File: src/rtl/keypad_pkg.sv
// keypad_pkg: scan FSM state type and key-code width helper shared by the keypad scanner files.
package keypad_pkg;

    typedef enum logic [1:0] {SCAN, DEB_PRESS, HELD, DEB_REL} scan_state_t;

    function automatic int code_width(input int rows, input int cols);
        return $clog2(rows * cols);
    endfunction

endpackage

File: src/rtl/keypad_fifo.sv
// keypad_fifo: registered-output synchronous FIFO for key events; a push is not visible until the next clk.
module keypad_fifo #(
    parameter int WIDTH = 4,
    parameter int DEPTH = 4
) (
    input  logic             clk,
    input  logic             reset,
    input  logic             push,
    input  logic             pop,
    input  logic [WIDTH-1:0] din,
    output logic [WIDTH-1:0] dout,
    output logic             full,
    output logic             empty
);
    localparam int AW = $clog2(DEPTH);

    logic [WIDTH-1:0] mem_q [DEPTH];
    logic [WIDTH-1:0] mem_d [DEPTH];
    logic [AW-1:0]    wr_q, wr_d, rd_q, rd_d;
    logic [AW:0]      cnt_q, cnt_d;
    logic             do_push, do_pop;

    assign empty = cnt_q == '0;
    assign full  = cnt_q == (AW+1)'(DEPTH);
    assign dout  = mem_q[rd_q];

    // a pop frees the slot a simultaneous push into a full FIFO needs
    always_comb begin
        do_pop  = pop && !empty;
        do_push = push && (!full || do_pop);
        mem_d   = mem_q;
        if (do_push) mem_d[wr_q] = din;
        wr_d  = do_push ? wr_q + AW'(1) : wr_q;
        rd_d  = do_pop ? rd_q + AW'(1) : rd_q;
        cnt_d = cnt_q + (AW+1)'(do_push) - (AW+1)'(do_pop);
    end

    always_ff @(posedge clk or negedge reset) begin
        if (!reset) begin
            for (int i = 0; i < DEPTH; i++) mem_q[i] <= '0;
            wr_q  <= '0;
            rd_q  <= '0;
            cnt_q <= '0;
        end else begin
            mem_q <= mem_d;
            wr_q  <= wr_d;
            rd_q  <= rd_d;
            cnt_q <= cnt_d;
        end
    end

endmodule

File: src/rtl/keypad_scanner.sv
// keypad_scanner: ROWSxCOLS matrix keypad scan, debounce, encode and event queue.
// Define KEYPAD_REPEAT_EN to add auto-repeat of a held key.
module keypad_scanner
    import keypad_pkg::*;
#(
    parameter int          ROWS         = 4,
    parameter int          COLS         = 4,
    parameter logic [31:0] TICK_INC     = 32'd53687,
    parameter int          DEBOUNCE     = 3,
    parameter int          FIFO_DEPTH   = 4
`ifdef KEYPAD_REPEAT_EN
    ,
    parameter int          REPEAT_DELAY = 64,
    parameter int          REPEAT_RATE  = 16
`endif
) (
    input  logic                              clk,
    input  logic                              reset,
    input  logic [ROWS-1:0]                   row,
    output logic [COLS-1:0]                   col,
    output logic [code_width(ROWS, COLS)-1:0] key_code,
    output logic                              key_valid,
    input  logic                              key_ready,
    output logic                              overflow
);
    localparam int CW  = code_width(ROWS, COLS);
    localparam int CIW = $clog2(COLS);
    localparam int RIW = $clog2(ROWS);
    localparam int NW  = $clog2(DEBOUNCE + 1);

    scan_state_t           state_q, state_d;
    logic [31:0]           acc_q, acc_d;
    logic [1:0][ROWS-1:0]  sync_q, sync_d;
    logic [ROWS-1:0]       row_s, pat_q, pat_d;
    logic [CIW-1:0]        col_q, col_d, col_nxt;
    logic [NW-1:0]         cnt_q, cnt_d;
    logic [RIW-1:0]        row_idx;
    logic [CW-1:0]         code;
    logic                  tick, press_ok, push, rep_push, push_all, full, empty;
    logic                  overflow_q, overflow_d;

    assign {tick, acc_d} = {1'b0, acc_q} + {1'b0, TICK_INC};
    assign sync_d     = {sync_q[0], row};
    assign row_s      = sync_q[1];
    assign press_ok   = $onehot(row_s);
    assign col_nxt    = (col_q == CIW'(COLS - 1)) ? '0 : col_q + CIW'(1);
    assign col        = COLS'(1) << col_q;
    assign push_all   = push | rep_push;
    assign key_valid  = !empty;
    assign overflow   = overflow_q;
    assign overflow_d = overflow_q | (push_all && full && !(key_valid && key_ready));

    always_comb begin
        row_idx = '0;
        for (int i = 0; i < ROWS; i++) if (pat_q[i]) row_idx = RIW'(i);
        code = CW'(int'(row_idx) * COLS + int'(col_q));
    end

    always_comb begin
        state_d = state_q;
        cnt_d   = cnt_q;
        pat_d   = pat_q;
        col_d   = col_q;
        push    = 1'b0;
        if (tick) begin
            case (state_q)
                SCAN: begin
                    if (press_ok) begin
                        state_d = DEB_PRESS;
                        cnt_d   = NW'(1);
                        pat_d   = row_s;
                    end else begin
                        col_d = col_nxt;
                    end
                end
                DEB_PRESS: begin
                    if (row_s == pat_q) begin
                        cnt_d = cnt_q + NW'(1);
                        if (cnt_d == NW'(DEBOUNCE)) begin
                            push    = 1'b1;
                            state_d = HELD;
                        end
                    end else begin
                        state_d = SCAN;
                    end
                end
                HELD: begin
                    if (row_s == '0) begin
                        state_d = DEB_REL;
                        cnt_d   = NW'(1);
                    end
                end
                default: begin
                    if (row_s != '0) begin
                        state_d = HELD;
                    end else begin
                        cnt_d = cnt_q + NW'(1);
                        if (cnt_d == NW'(DEBOUNCE)) begin
                            state_d = SCAN;
                            col_d   = col_nxt;
                        end
                    end
                end
            endcase
        end
    end

`ifdef KEYPAD_REPEAT_EN
    localparam int RW = $clog2(REPEAT_DELAY + REPEAT_RATE + 1);

    logic [RW-1:0] rep_q, rep_d, rep_nxt;

    // counts ticks held; after the first repeat it cycles back to REPEAT_DELAY every REPEAT_RATE ticks
    always_comb begin
        rep_nxt  = rep_q + RW'(1);
        rep_d    = (state_q == SCAN || state_q == DEB_PRESS) ? '0 : rep_q;
        rep_push = 1'b0;
        if (tick && state_q == HELD && row_s != '0) begin
            rep_push = rep_nxt == RW'(REPEAT_DELAY) || rep_nxt == RW'(REPEAT_DELAY + REPEAT_RATE);
            rep_d    = (rep_nxt == RW'(REPEAT_DELAY + REPEAT_RATE)) ? RW'(REPEAT_DELAY) : rep_nxt;
        end
    end

    always_ff @(posedge clk or negedge reset) begin
        if (!reset) rep_q <= '0;
        else        rep_q <= rep_d;
    end
`else
    assign rep_push = 1'b0;
`endif

    always_ff @(posedge clk or negedge reset) begin
        if (!reset) begin
            acc_q      <= '0;
            sync_q     <= '0;
            state_q    <= SCAN;
            cnt_q      <= '0;
            pat_q      <= '0;
            col_q      <= '0;
            overflow_q <= 1'b0;
        end else begin
            acc_q      <= acc_d;
            sync_q     <= sync_d;
            state_q    <= state_d;
            cnt_q      <= cnt_d;
            pat_q      <= pat_d;
            col_q      <= col_d;
            overflow_q <= overflow_d;
        end
    end

    keypad_fifo #(.WIDTH(CW), .DEPTH(FIFO_DEPTH)) u_fifo (
        .clk   (clk),
        .reset (reset),
        .push  (push_all),
        .pop   (key_ready),
        .din   (code),
        .dout  (key_code),
        .full  (full),
        .empty (empty)
    );

endmodule

File: config.mk
export PLATFORM = ihp-sg13g2
export DESIGN_NAME = keypad_scanner
export DESIGN_NICKNAME = d
export VERILOG_FILES = /design/src/rtl/keypad_pkg.sv /design/src/rtl/keypad_fifo.sv /design/src/rtl/keypad_scanner.sv
export SDC_FILE = /design/constraint.sdc
export NUM_CORES = 1
export LEC_CHECK = 0
export BUFFER_PORTS_ARGS = -buffer_cell sg13g2_buf_2
export CORE_MARGIN = 17
export CORE_UTILIZATION = 54
export DETAILED_ROUTE_END_ITERATION = 10
export PLACE_DENSITY = 0.77
export SLEW_MARGIN = 20
export SYNTH_ARGS = -nofsm -noshare
export SYNTH_HDL_FRONTEND = slang
export SYNTH_HIERARCHICAL = 1
export SYNTH_SLANG_ARGS = --single-unit
File: constraint.sdc
create_clock -name clk -period 1.95 [get_ports clk]
set_input_delay 0.2925 -clock clk [delete_from_list [all_inputs] [get_ports clk]]
set_output_delay 0.2925 -clock clk [all_outputs]
set_load 0.02 [all_outputs]
## Word level (Yosys, flattened, before mapping)

Index checks and enable logic that the tools add are counted.

- Add/subtract/negate cells: 11
- $lt $le $gt $ge: 3
- Equality and inequality tests: 14
- Shifts and indexed selects: 1
- Muxes and demuxes: 29
- Bitwise operators: 4
- Reduce and logical (&&, ||, !) cells: 20

Operator list:

| cell | count |
|---|---|
| 32-bit by 16-bit adder with 33-bit output (second input constant) | 1 |
| 2-bit two-way mux | 15 |
| 16-bit bitwise mux | 1 |
| 5-bit AND reduction | 3 |
| 4-bit two-way mux | 3 |
| 2-bit case mux with 3 select lines | 2 |
| 2-bit by 1-bit adder with 2-bit output (second input constant) | 4 |
| 4-bit binary-select mux with 2-bit select | 1 |
| 4-bit demux with 2-bit select | 1 |
| 2-bit inequality test (second input constant) | 4 |
| 2-bit == test (second input constant) | 3 |
| 3-bit greater-or-equal comparator (second input constant) | 2 |
| 2-bit NOT with 3-bit output | 2 |
| 1-bit logical AND | 5 |
| 1-bit two-way mux | 5 |
| 5-bit nonzero test | 1 |
| 1-bit by 1-bit adder with 2-bit output | 2 |
| 4-bit by 2-bit adder with 4-bit output | 1 |
| 4-bit == test | 1 |
| 4-bit logical NOT | 1 |
| 4-bit by 1-bit inequality test with 1-bit output (second input constant) | 1 |
| 2-bit case mux with 2 select lines | 1 |
| 4-bit nonzero test | 1 |
| 1-bit by 2-bit left shift with 4-bit output (first input constant) | 1 |
| 18 further kinds | 20 |

- Bits in registers: 74
- Input bits: 7
- Output and inout bits: 10
- Logic and storage cells: 97

## Depth between registers and ports, before layout

Gate-level depths: netlist of the first run.

- Depth after elaboration: 9
- Depth in mapped cells: 13

## Hierarchy

The synthesis of the first run kept the hierarchy.

By module, submodules not included:

| module | times used | cells an instance | area each (um^2) |
|---|---|---|---|
| keypad_scanner | 1 | 198 | 4,086.0 |
| keypad_fifo | 1 | 84 | 2,003.1 |

## Worst setup path before layout of the first run

No wires, ideal clock.

- Kind: register -> register
- From: reg acc_q[6]
- To: reg u_fifo/mem_q[0] in the netlist's numbering
- Data arrival time: 1.688 ns
- Setup slack: 0.140 ns
- Stages on the path, launching flop included: 14
- Path buffers: 3
- Period minus slack after synthesis: 1.810 ns
- Path through: dfrbpq_1 > or3_1 > nand4_1 > a221oi_1 > buf_2 > and3_1 > buf_8 > nand3_1 > inv_1 > nand2_1 > a21oi_2 > and2_1 > buf_4 > mux2_1

- Longest elaborated chain between the ends: 3

Ends and longest elaborated chain:

| item | RTL line | source |
|---|---|---|
| start: declaration | keypad_scanner.sv:32 | `logic [31:0] acc_q, acc_d;` |
| start signal: assignment | keypad_scanner.sv:134 | `acc_q <= '0;` |
| start signal: assignment | keypad_scanner.sv:142 | `acc_q <= acc_d;` |
| 32-bit by 16-bit adder with 33-bit output | keypad_scanner.sv:42 | `assign {tick, acc_d} = {1'b0, acc_q} + {1'b0, TICK_INC};` |
| 1-bit two-way mux | keypad_scanner.sv:65 | `if (tick) begin` |
| via push | keypad_scanner.sv:39 | `logic tick, press_ok, push, rep_push, push_all, full, empty;` |
| 1-bit logical AND | keypad_fifo.sv:30 | `do_push = push && (!full \|\| do_pop);` |
| end signal: assignment | keypad_fifo.sv:45 | `mem_q <= mem_d;` |
| end: declaration | keypad_fifo.sv:17 | `logic [WIDTH-1:0] mem_q [DEPTH];` |

The timed path passes the listed nets, and every way through them passes these cells.
A chain may end at the register's enable or synchronous reset.

## Final worst setup path of the first run

- From: reg acc_q[0]
- To: reg u_fifo/mem_q[8] in the netlist's numbering

Same word-level chain as after synthesis.

==> summary.md, run 1 <==
| Metric | Value |
|---|---|
| Clk_skew | `7.43 ps` |
| Max Freq | `about 0.57 GHz` |
| Antenna diodes | `0` |
| Count leader, synth | `dfrbpq_1` |
| Fraction of layout cells with a size suffix above 1 | `12.3%` |
| Hold Crit Endpoint | `sync_d[6]$_DFF_PN0_` |
| CP max FO | `8` |
| Post-DP HPWL | `5690 um` |
| Drt drc | `0` |
| Simple-gate area share of the yosys netlist | `15.4%` |
| Multi-input gate area | `around 2300 um^2` |
| Setup Buffers After CTS | `0` |
| Setup violators final | `0` |
| Leading area contributor after synthesis | `dfrbpq_1` |
| Power Total | `around 3200 uW` |
| Failing checks | `max-fanout violations` |
| WP buf/inv | `1` |
| # hold bufs at CTS | `0` |
| Die height | `140 um` |
| Post-synthesis compound-gate area fraction | `between 4 and 5%` |
| Initial drt markers | `115` |
| H-tree levels | `4` |
| FF+latch count, synth | `74` |
| Sequential fraction of the synthesis area | `just under 60%` |
| Worst setup SP type | `flip-flop` |
| Num CTS Buffers | `17` |
| CTS sink cnt | `74` |
| Final Slew Violations | `0` |
| Core region area | `between 10000 and 15000 um^2` |
| Synth Instances | `282` |
| Min-delay worst type | `in2reg` |
| PD cells | `approximately 470 nW/um^2` |
| WP data arrival | `1970 ps` |
| Clk slew on worst S/H paths | `30 ps` |
| Via count | `2072` |
| Vias in the first global route | `2241` |
| Well-Tap Cells | `0` |
| First-pass GRT wire length | `13200 um` |
| Hold_sp | `row[2]` |
| Xor/xnor share of the synthesized area | `a little under 10%` |
| Final hold violation count | `0` |
| Total Wirelength | `7690 um` |
| Initial Util | `a little under three fifths` |
| Die X | `140 um` |
| Worst skew pair latency | `between 300 and 400 ps` |
| FILL cells | `around 500` |
| Max-fanout violation count | `1` |
| FF-to-FF End | `u_fifo/mem_q[8]$_DFFE_PN0P_` |
| Primary FF master, synth | `dfrbpq_1` |
| Hold Path Cell Cnt | `1` |
| DR pass1 iterations | `4` |
| Worst EP required | `2170 ps` |
| Cell family with most CP delay | `simple AND/OR/NAND/NOR gates` |
| Crit end category | `flip-flop` |
| Crit Path Class | `reg2reg` |
| Status | `complete, but fails checks` |
| Largest net degree at the start of global routing | `17` |
| Reg2reg start | `acc_q[0]$_DFF_PN0_` |
| Final nets | `337` |
| Port bufs | `16` |
| Antenna violation net count after detailed routing | `0` |
| Final critical-path required period | `1750 ps` |
| Slew headroom | `90.2%` |
| Routability Congestion | `0.466` |
| Tcrit/Tclk final | `89.8%` |
| R2R depth | `10` |
| Main combinational cell family by area after synthesis | `simple AND/OR/NAND/NOR gates` |
| Mapped Avg Cell Area | `21.6 um^2` |
| Crit path max-delay cell type | `dfrbpq_1` |
| Worst VDD drop | `5900 uV` |
| Slowest Stage Delay on Critical Path | `220 ps` |
| Synth top cells by count | `dfrbpq_1, xnor2_1, mux2_1` |
| Die area | `19700 um^2` |
| Avg Vias per Cell | `6.20` |
| R2R setup slack | `about 200 ps` |
| Setup TNS | `0 ps` |
| Worst setup margin | `roughly 200 ps` |
| Crit path cell chain | `or3_2, a21oi_1, a221oi_1, and3_1, nand3_1, inv_2, nand2_1, a21oi_2, nor2b_2, mux2_1` |
| RSZ-0062 raised after global routing | `false` |
| GRT Total Usage | `5.93%` |
| Post-cts sizing count | `0` |
| Mux cell area share after synthesis | `8.46%` |
| Total grt overflow | `0` |
| Synthesized cell area | `6090 um^2` |
| Synth Warn # | `4` |
| Synth unique cells | `34` |
| Syn_nets | `289` |
| Register area | `3630 um^2` |
| CTS root buf | `buf_4` |
| LEAKAGE | `a little under 0.3 uW` |
| CTS tree | `built` |
| Synth area leaders | `dfrbpq_1, xnor2_1, mux2_1` |
| Antenna violations before repair | `0` |
| CTS Buffer Depth | `2` |
| Placed Cells incl. Taps | `approximately 310` |
| Wire per inst | `23.0 um` |
| Placement Rows | `27` |
| Area grow syn2layout | `10.4%` |
| Finished Layout Cells | `about 330` |
| # IOs | `17` |
| Worst-Margin Slew | `245 ps` |
| Hold Slack | `a little under 50 ps` |
| Max Cap Viol | `0` |
| Dpl ws | `approximately 140 ps` |
| Yosys top cell area share | `59.5%` |
==> cells by family (layout without fill, tap and decap cells) <==
| family | after synthesis | count (layout) |
|---|---|---|
| AO/OA/AOI/OAI | 30 | 30 |
| XOR/XNOR | 41 | 41 |
| buffers and inverters | 15 | 67 |
| flip-flops | 74 | 74 |
| multiplexers | 24 | 24 |
| AND/OR/NAND/NOR | 98 | 98 |
==> stage by stage <==
| stage | cell area [um^2] | util (%) |
|---|---|---|
| finish | 6720 | 62.4 |
| global route | 6720 | 62.4 |
| CTS | 6720 | 62.4 |
| detailed placement | 6300 | 58.4 |
| global placement | 6300 | 58.4 |
| floorplan | 6090 | - |
==> flip-flops by register name (all words and copies together), names as in the netlist <==
| name | cells |
|---|---|
| acc_q | 32 |
| cnt_q | 2 |
| col_q | 2 |
| overflow | 1 |
| pat_q | 4 |
| row_s | 4 |
| state_q | 2 |
| sync_d | 4 |
| u_fifo/cnt_q | 3 |
| u_fifo/mem_q | 16 |
| u_fifo/rd_q | 2 |
| u_fifo/wr_q | 2 |
==> final cells by class <==
type | count | share of cell area, %
clock buffer | 17 | 5.83
timing repair buffer | 34 | 4.10
multi-input combinational | 193 | 34.8
inverter | 10 | 0.837
sequential | 74 | 53.9
clock inverter | 6 | 0.486
==> metal layers <==
metal | routed length, um | global-route usage (%) | up-vias
Metal1 | - | - | 1131
Metal2 | 4280 | 15.1 | 926
Metal3 | 3340 | 9.32 | 15
Metal4 | 69 | 0 | 0
Metal5 | 0 | 0 | -
==> report_power, final <==
| part | switching [uW] | internal [uW] |
|---|---|---|
| Clock | 395 | 627 |
| Sequential | 15.8 | 2040 |
| Combinational | 29.1 | 46.6 |
==> layout by cell type, fill, tap and decap left out, drive strengths merged, types with 5 or more instances in the layout <==
master and count:
nor4 5, and2 7, or3 5, nand3 10
xnor2 27, nor2b 12, nor2 13, xor2 14
and3 5, nand2 18, buf 51, mux2 20
inv 16, nand2b 5, a21oi 12, dfrbpq 74
o21ai 14
==> how the worst max path moves through the flow <==
stage | startpoint | endpoint | cells after the start
2_1_floorplan | acc_q[6]$_DFF_PN0_ | u_fifo/mem_q[0]$_DFFE_PN0P_ | 13
3_3_place_gp | acc_q[0]$_DFF_PN0_ | u_fifo/mem_q[8]$_DFFE_PN0P_ | 10
3_5_place_dp | acc_q[0]$_DFF_PN0_ | u_fifo/mem_q[8]$_DFFE_PN0P_ | 10
4_1_cts | acc_q[0]$_DFF_PN0_ | u_fifo/mem_q[8]$_DFFE_PN0P_ | 10
5_1_grt | acc_q[6]$_DFF_PN0_ | u_fifo/mem_q[7]$_DFFE_PN0P_ | 9
6_report | acc_q[0]$_DFF_PN0_ | u_fifo/mem_q[8]$_DFFE_PN0P_ | 10
No activity file was read; power rests on OpenSTA's default activity.
==> run 2: changes to the inputs <==
--- a/config.mk
+++ b/config.mk
@@ -9,6 +9,7 @@
 export CORE_MARGIN = 17
 export CORE_UTILIZATION = 54
 export DETAILED_ROUTE_END_ITERATION = 10
+export HOLD_SLACK_MARGIN = 0.1
 export PLACE_DENSITY = 0.77
 export SLEW_MARGIN = 20
 export SYNTH_ARGS = -nofsm -noshare
==> summary.md, run 2 (synthesis results as in run 1) <==
| Metric | Value |
|---|---|
| CP Capture Point | `u_fifo/mem_q[8]$_DFFE_PN0P_` |
| Antenna violation net count after detailed routing | `0` |
| Final Slew Violations | `0` |
| CTS sink cnt | `74` |
| Final hold violation count | `0` |
| CP max FO | `8` |
| Commonest non-fill, non-tap cell in the layout | `dfrbpq_1` |
| Max reg flops | `32` |
| PD cells | `465 nW/um^2` |
| Post-DP HPWL | `5690 um` |
| Placed inst area | `6300 um^2` |
| CTS tree | `built` |
| Slowest Stage Delay on Critical Path | `about 220 ps` |
| Crit path cell chain | `or3_2, a21oi_1, a221oi_1, and3_1, nand3_1, inv_2, nand2_1, a21oi_2, nor2b_2, mux2_1` |
| Max Cap Viol | `0` |
| Placed Cells incl. Taps | `about 310` |
| Routability Congestion | `0.466` |
| R2R depth | `10` |
| CP startpoint | `acc_q[0]$_DFF_PN0_` |
| Crit path max-delay cell type | `dfrbpq_1` |
| Drt drc | `0` |
| Initial drt markers | `117` |
| CTS Buffer Depth | `2` |
| Worst VDD drop | `a little under 6000 uV` |
| Final critical-path required period | `1750 ps` |
| Finished Layout Cells | `between 300 and 400` |
| Total Wirelength | `7700 um` |
| Fraction of layout cells with a size suffix above 1 | `12.1%` |
| Setup Buffers After CTS | `0` |
| Max-fanout violation count | `1` |
| Setup TNS | `0 ps` |
| R2R setup slack | `roughly 200 ps` |
| H-tree levels | `4` |
| LEAKAGE | `0.296 uW` |
| CTS root buf | `buf_4` |
| Final nets | `approximately 340` |
| Multi-input gate area | `around 2300 um^2` |
| Avg Vias per Cell | `between 6 and 7` |
| Num CTS Buffers | `17` |
| Failing checks | `max-fanout violations` |
| Min-delay worst type | `in2async` |
| Area grow syn2layout | `11.5%` |
| Antenna violations before repair | `0` |
| Well-Tap Cells | `0` |
| Via count | `2084` |
| Max Freq | `0.572 GHz` |
| WP data arrival | `1970 ps` |
| Worst setup SP type | `flip-flop` |
| Vias in the first global route | `2255` |
| Worst EP required | `2170 ps` |
| Crit Path Class | `reg2reg` |
| Largest Register | `acc_q` |
| Setup violators final | `0` |
| Crit end category | `flip-flop` |
| FILL cells | `499` |
| FF-to-FF End | `u_fifo/mem_q[8]$_DFFE_PN0P_` |
| Worst skew pair latency | `340 ps` |
| Reg2reg start | `acc_q[0]$_DFF_PN0_` |
| Die area | `19700 um^2` |
| DR pass1 iterations | `4` |
| Antenna diodes | `0` |
| Register area | `3630 um^2` |
| First-pass GRT wire length | `13300 um` |
| Core region area | `approximately 11000 um^2` |
| GRT Total Usage | `roughly 6%` |
| Clk_skew | `7.46 ps` |
| Slew headroom | `90.0%` |
| Status | `complete, but fails checks` |
| Final instance area | `6790 um^2` |
| Die X | `140 um` |
| Placement Rows | `27` |
| Top flop regs | `acc_q x32, u_fifo/mem_q x16` |
| RSZ-0062 raised after global routing | `false` |
| Wire per inst | `22.8 um` |
| Worst-Margin Slew | `251 ps` |
| Tcrit/Tclk final | `89.7%` |
| # IOs | `17` |
| Total grt overflow | `0` |
| Initial Util | `56.5%` |
| Commonest cells after routing, fill and taps aside | `dfrbpq_1, xnor2_1, mux2_1` |
| Die height | `140 um` |
| Port bufs | `16` |
| Largest net degree at the start of global routing | `17` |
| Clk slew on worst S/H paths | `30 ps` |
==> run 2: cell type report <==
| class | count | area share [%] |
|---|---|---|
| clock buffer | 17 | 5.77 |
| clock inverter | 6 | 0.481 |
| inverter | 10 | 0.829 |
| multi-input combinational | 193 | 34.5 |
| sequential | 74 | 53.4 |
| timing repair buffer | 38 | 5.03 |
==> run 2: worst min path at each step <==
stage / start / to / slack [ps] / cells after the start
CTS: reset / acc_q[6]$_DFF_PN0_ / 160 / 1
floorplan: sync_d[4]$_DFF_PN0_ / row_s[0]$_DFF_PN0_ / 180 / 0
detailed placement: sync_d[6]$_DFF_PN0_ / row_s[2]$_DFF_PN0_ / 190 / 0
global placement: sync_d[7]$_DFF_PN0_ / row_s[3]$_DFF_PN0_ / 180 / 0
global route: reset / acc_q[6]$_DFF_PN0_ / 140 / 1
finish: reset / acc_q[6]$_DFF_PN0_ / 170 / 1
==> run 2: worst max-delay path: cells and delay by family (launching register included) <==
kind                   cells  cell delay (ps)
AND/OR/NAND/NOR            5              720
AO/OA/AOI/OAI              3              410
flip-flops                 1              220
multiplexers               1              190
buffers and inverters      1              100
==> run 2: timing repair <==
action                                 4_1_cts  5_1_grt
endpoints found under the hold margin        4        0
setup endpoints to repair                    0       13
hold buffers                                 4        0
resized for setup                            0        1
==> run 2: per-layer routing <==
layer,track usage [%],vias to the layer above,wire length [um]
Metal1,-,1139,-
Metal2,15.1,930,4300
Metal3,9.32,15,3330
Metal4,0,0,69
Metal5,0,-,0
==> run 2: metrics by stage <==
stage                     util [%]  hold slack [ps]  setup WS (ps)  total power, uW
after global routing          63.0              144           31.0             3260
final                         63.0              169            201             3160
after detailed placement      58.4              186            135             2150
after floorplan                  -              184            140             2120
after CTS                     63.0              160            125             3180
after global placement        58.4              185            162             2150
==> run 2: power breakdown <==
| group | switching (uW) | internal, uW |
|---|---|---|
| sequential | 15.9 | 2040 |
| combinational | 29.5 | 50.9 |
| clock | 395 | 627 |
==> run 3: changes to the inputs <==
--- a/config.mk
+++ b/config.mk
@@ -7,10 +7,11 @@
 export LEC_CHECK = 0
 export BUFFER_PORTS_ARGS = -buffer_cell sg13g2_buf_2
 export CORE_MARGIN = 17
-export CORE_UTILIZATION = 54
+export CORE_UTILIZATION = 55
+export CTS_BUF_LIST = sg13g2_buf_4
 export DETAILED_ROUTE_END_ITERATION = 10
 export HOLD_SLACK_MARGIN = 0.1
-export PLACE_DENSITY = 0.77
+export PLACE_DENSITY = 0.78
 export SLEW_MARGIN = 20
 export SYNTH_ARGS = -nofsm -noshare
 export SYNTH_HDL_FRONTEND = slang
==> summary.md, run 3 (synthesis results as in run 1) <==
| Metric | Value |
|---|---|
| Final nets | `between 300 and 400` |
| Fraction of layout cells with a size suffix above 1 | `12.4%` |
| Final hold violation count | `0` |
| Wire per inst | `23.2 um` |
| Die height | `139 um` |
| Worst-Margin Slew | `approximately 250 ps` |
| CTS sink cnt | `74` |
| Setup TNS | `0 ps` |
| Total Wirelength | `7880 um` |
| Die X | `139 um` |
| Total grt overflow | `0` |
| Top flop regs | `acc_q x32, u_fifo/mem_q x16` |
| Final Slew Violations | `0` |
| Commonest cells after routing, fill and taps aside | `dfrbpq_1, xnor2_1, mux2_1, buf_1` |
| Antenna diodes | `0` |
| CTS Buffer Depth | `2` |
| Crit Path Class | `reg2reg` |
| Well-Tap Cells | `0` |
| Area grow syn2layout | `9.36%` |
| CTS root buf | `buf_4` |
| WP data arrival | `roughly 2000 ps` |
| Worst EP required | `roughly 2100 ps` |
| Setup violators final | `0` |
| Final core utilization | `62.4%` |
| CP Capture Point | `u_fifo/mem_q[11]$_DFFE_PN0P_` |
| PD cells | `419 nW/um^2` |
| R2R setup slack | `120 ps` |
| Min-delay worst type | `reg2reg` |
| Sw frac | `13.6%` |
| Routability Congestion | `0.468` |
| Initial drt markers | `129` |
| RSZ-0062 raised after global routing | `false` |
| Finished Layout Cells | `340` |
| Initial Util | `57.0%` |
| Max Freq | `0.548 GHz` |
| Antenna violation net count after detailed routing | `0` |
| Worst VDD drop | `3960 uV` |
| DR pass1 iterations | `5` |
| # IOs | `17` |
| Logic gate share of total power | `2.9%` |
| Largest Register | `acc_q` |
| GRT Total Usage | `6.04%` |
| CTS tree | `built` |
| Status | `complete, but fails checks` |
| Worst setup margin | `approximately 120 ps` |
| Clock share of power | `23.7%` |
| Tcrit/Tclk final | `93.6%` |
| Max-fanout violation count | `1` |
| Port bufs | `16` |
| CP startpoint | `acc_q[6]$_DFF_PN0_` |
| Vias in the first global route | `2217` |
| Psw | `380 uW` |
| Via count | `2159` |
| Antenna violations before repair | `0` |
| Core region area | `10700 um^2` |
| Max Cap Viol | `0` |
| Commonest non-fill, non-tap cell in the layout | `dfrbpq_1` |
| Slew headroom | `between 90 and 100%` |
| CP max FO | `5` |
| Pint | `2410 uW` |
| R2R depth | `10` |
| Clk_skew | `5.37 ps` |
| Worst setup SP type | `flip-flop` |
| Sequential power share | `73.4%` |
| Placement Rows | `27` |
| Power Total | `between 2000 and 3000 uW` |
| Clk slew on worst S/H paths | `40 ps` |
| Dpl ws | `between 30 and 40 ps` |
| First-pass GRT wire length | `13200 um` |
| Avg Vias per Cell | `6.35` |
| Failing checks | `max-fanout violations` |
| Reg2reg start | `acc_q[6]$_DFF_PN0_` |
| Worst skew pair latency | `~280 ps` |
| Largest net degree at the start of global routing | `17` |
| Max reg flops | `32` |
| LEAKAGE | `between 0.2 and 0.3 uW` |
| Drt drc | `0` |
| Num CTS Buffers | `17` |
| Die area | `19400 um^2` |
| Final critical-path required period | `approximately 1800 ps` |
| H-tree levels | `4` |
| Post-DP HPWL | `~5800 um` |
| FF-to-FF End | `u_fifo/mem_q[11]$_DFFE_PN0P_` |
| Crit end category | `flip-flop` |
| Placed Cells incl. Taps | `between 300 and 400` |
==> run 3: worst min path at each step <==
stage          slack (ps)                 from                  to  cells after the start
2_1_floorplan         180  sync_d[4]$_DFF_PN0_  row_s[0]$_DFF_PN0_                      0
3_3_place_gp          180  sync_d[6]$_DFF_PN0_  row_s[2]$_DFF_PN0_                      0
3_5_place_dp          180  sync_d[7]$_DFF_PN0_  row_s[3]$_DFF_PN0_                      0
4_1_cts               190  sync_d[6]$_DFF_PN0_  row_s[2]$_DFF_PN0_                      0
5_1_grt               200  sync_d[7]$_DFF_PN0_  row_s[3]$_DFF_PN0_                      0
6_report              190  sync_d[6]$_DFF_PN0_  row_s[2]$_DFF_PN0_                      0
==> run 3: what timing repair did <==
| item | 4_1_cts | 5_1_grt |
|---|---|---|
| endpoints found under the setup margin | 0 | 16 |
| setup buffers | 0 | 2 |
| resized for setup | 0 | 2 |
| hold buffers | 4 | 0 |
| endpoints found under the hold margin | 4 | 0 |
==> run 3: final cells by class <==
class,instances,area [um^2]
multi-input combinational,193,2340
clock inverter,6,32.7
timing repair buffer,40,356
clock buffer,17,247
inverter,10,56.2
fill,519,4020
sequential,74,3630
==> run 3: metal layers <==
metal,up-vias,GRT usage [%],routed length (um)
Metal4,0,0,137
Metal2,975,15.6,4290
Metal3,35,9.34,3460
Metal5,-,0,0
Metal1,1149,-,-
==> run 3: worst max-delay path, stage by stage (launching register included) <==
cell	delay, ps
dfrbpq_1	220
or3_1	130
nand4_1	150
a221oi_1	230
and3_1	200
nand3_1	150
inv_2	80
nand2_1	80
a21oi_2	100
nor2b_2	190
mux2_1	190
==> run 3: power groups by stage <==
stage / clock [uW] / sequential, uW / combinational [uW]
2_1_floorplan: 0 / 2070 / 53.3
3_3_place_gp: 0 / 2070 / 75.6
3_5_place_dp: 0 / 2070 / 77.0
4_1_cts: 682 / 2050 / 82.1
5_1_grt: 742 / 2050 / 87.0
6_report: 661 / 2050 / 81.3
==> run 3: through the flow <==
stage	hold WS (ps)	cell area, um^2
floorplan	184	6090
global placement	184	6300
detailed placement	184	6300
CTS	192	6640
global route	199	6660
finish	192	6660
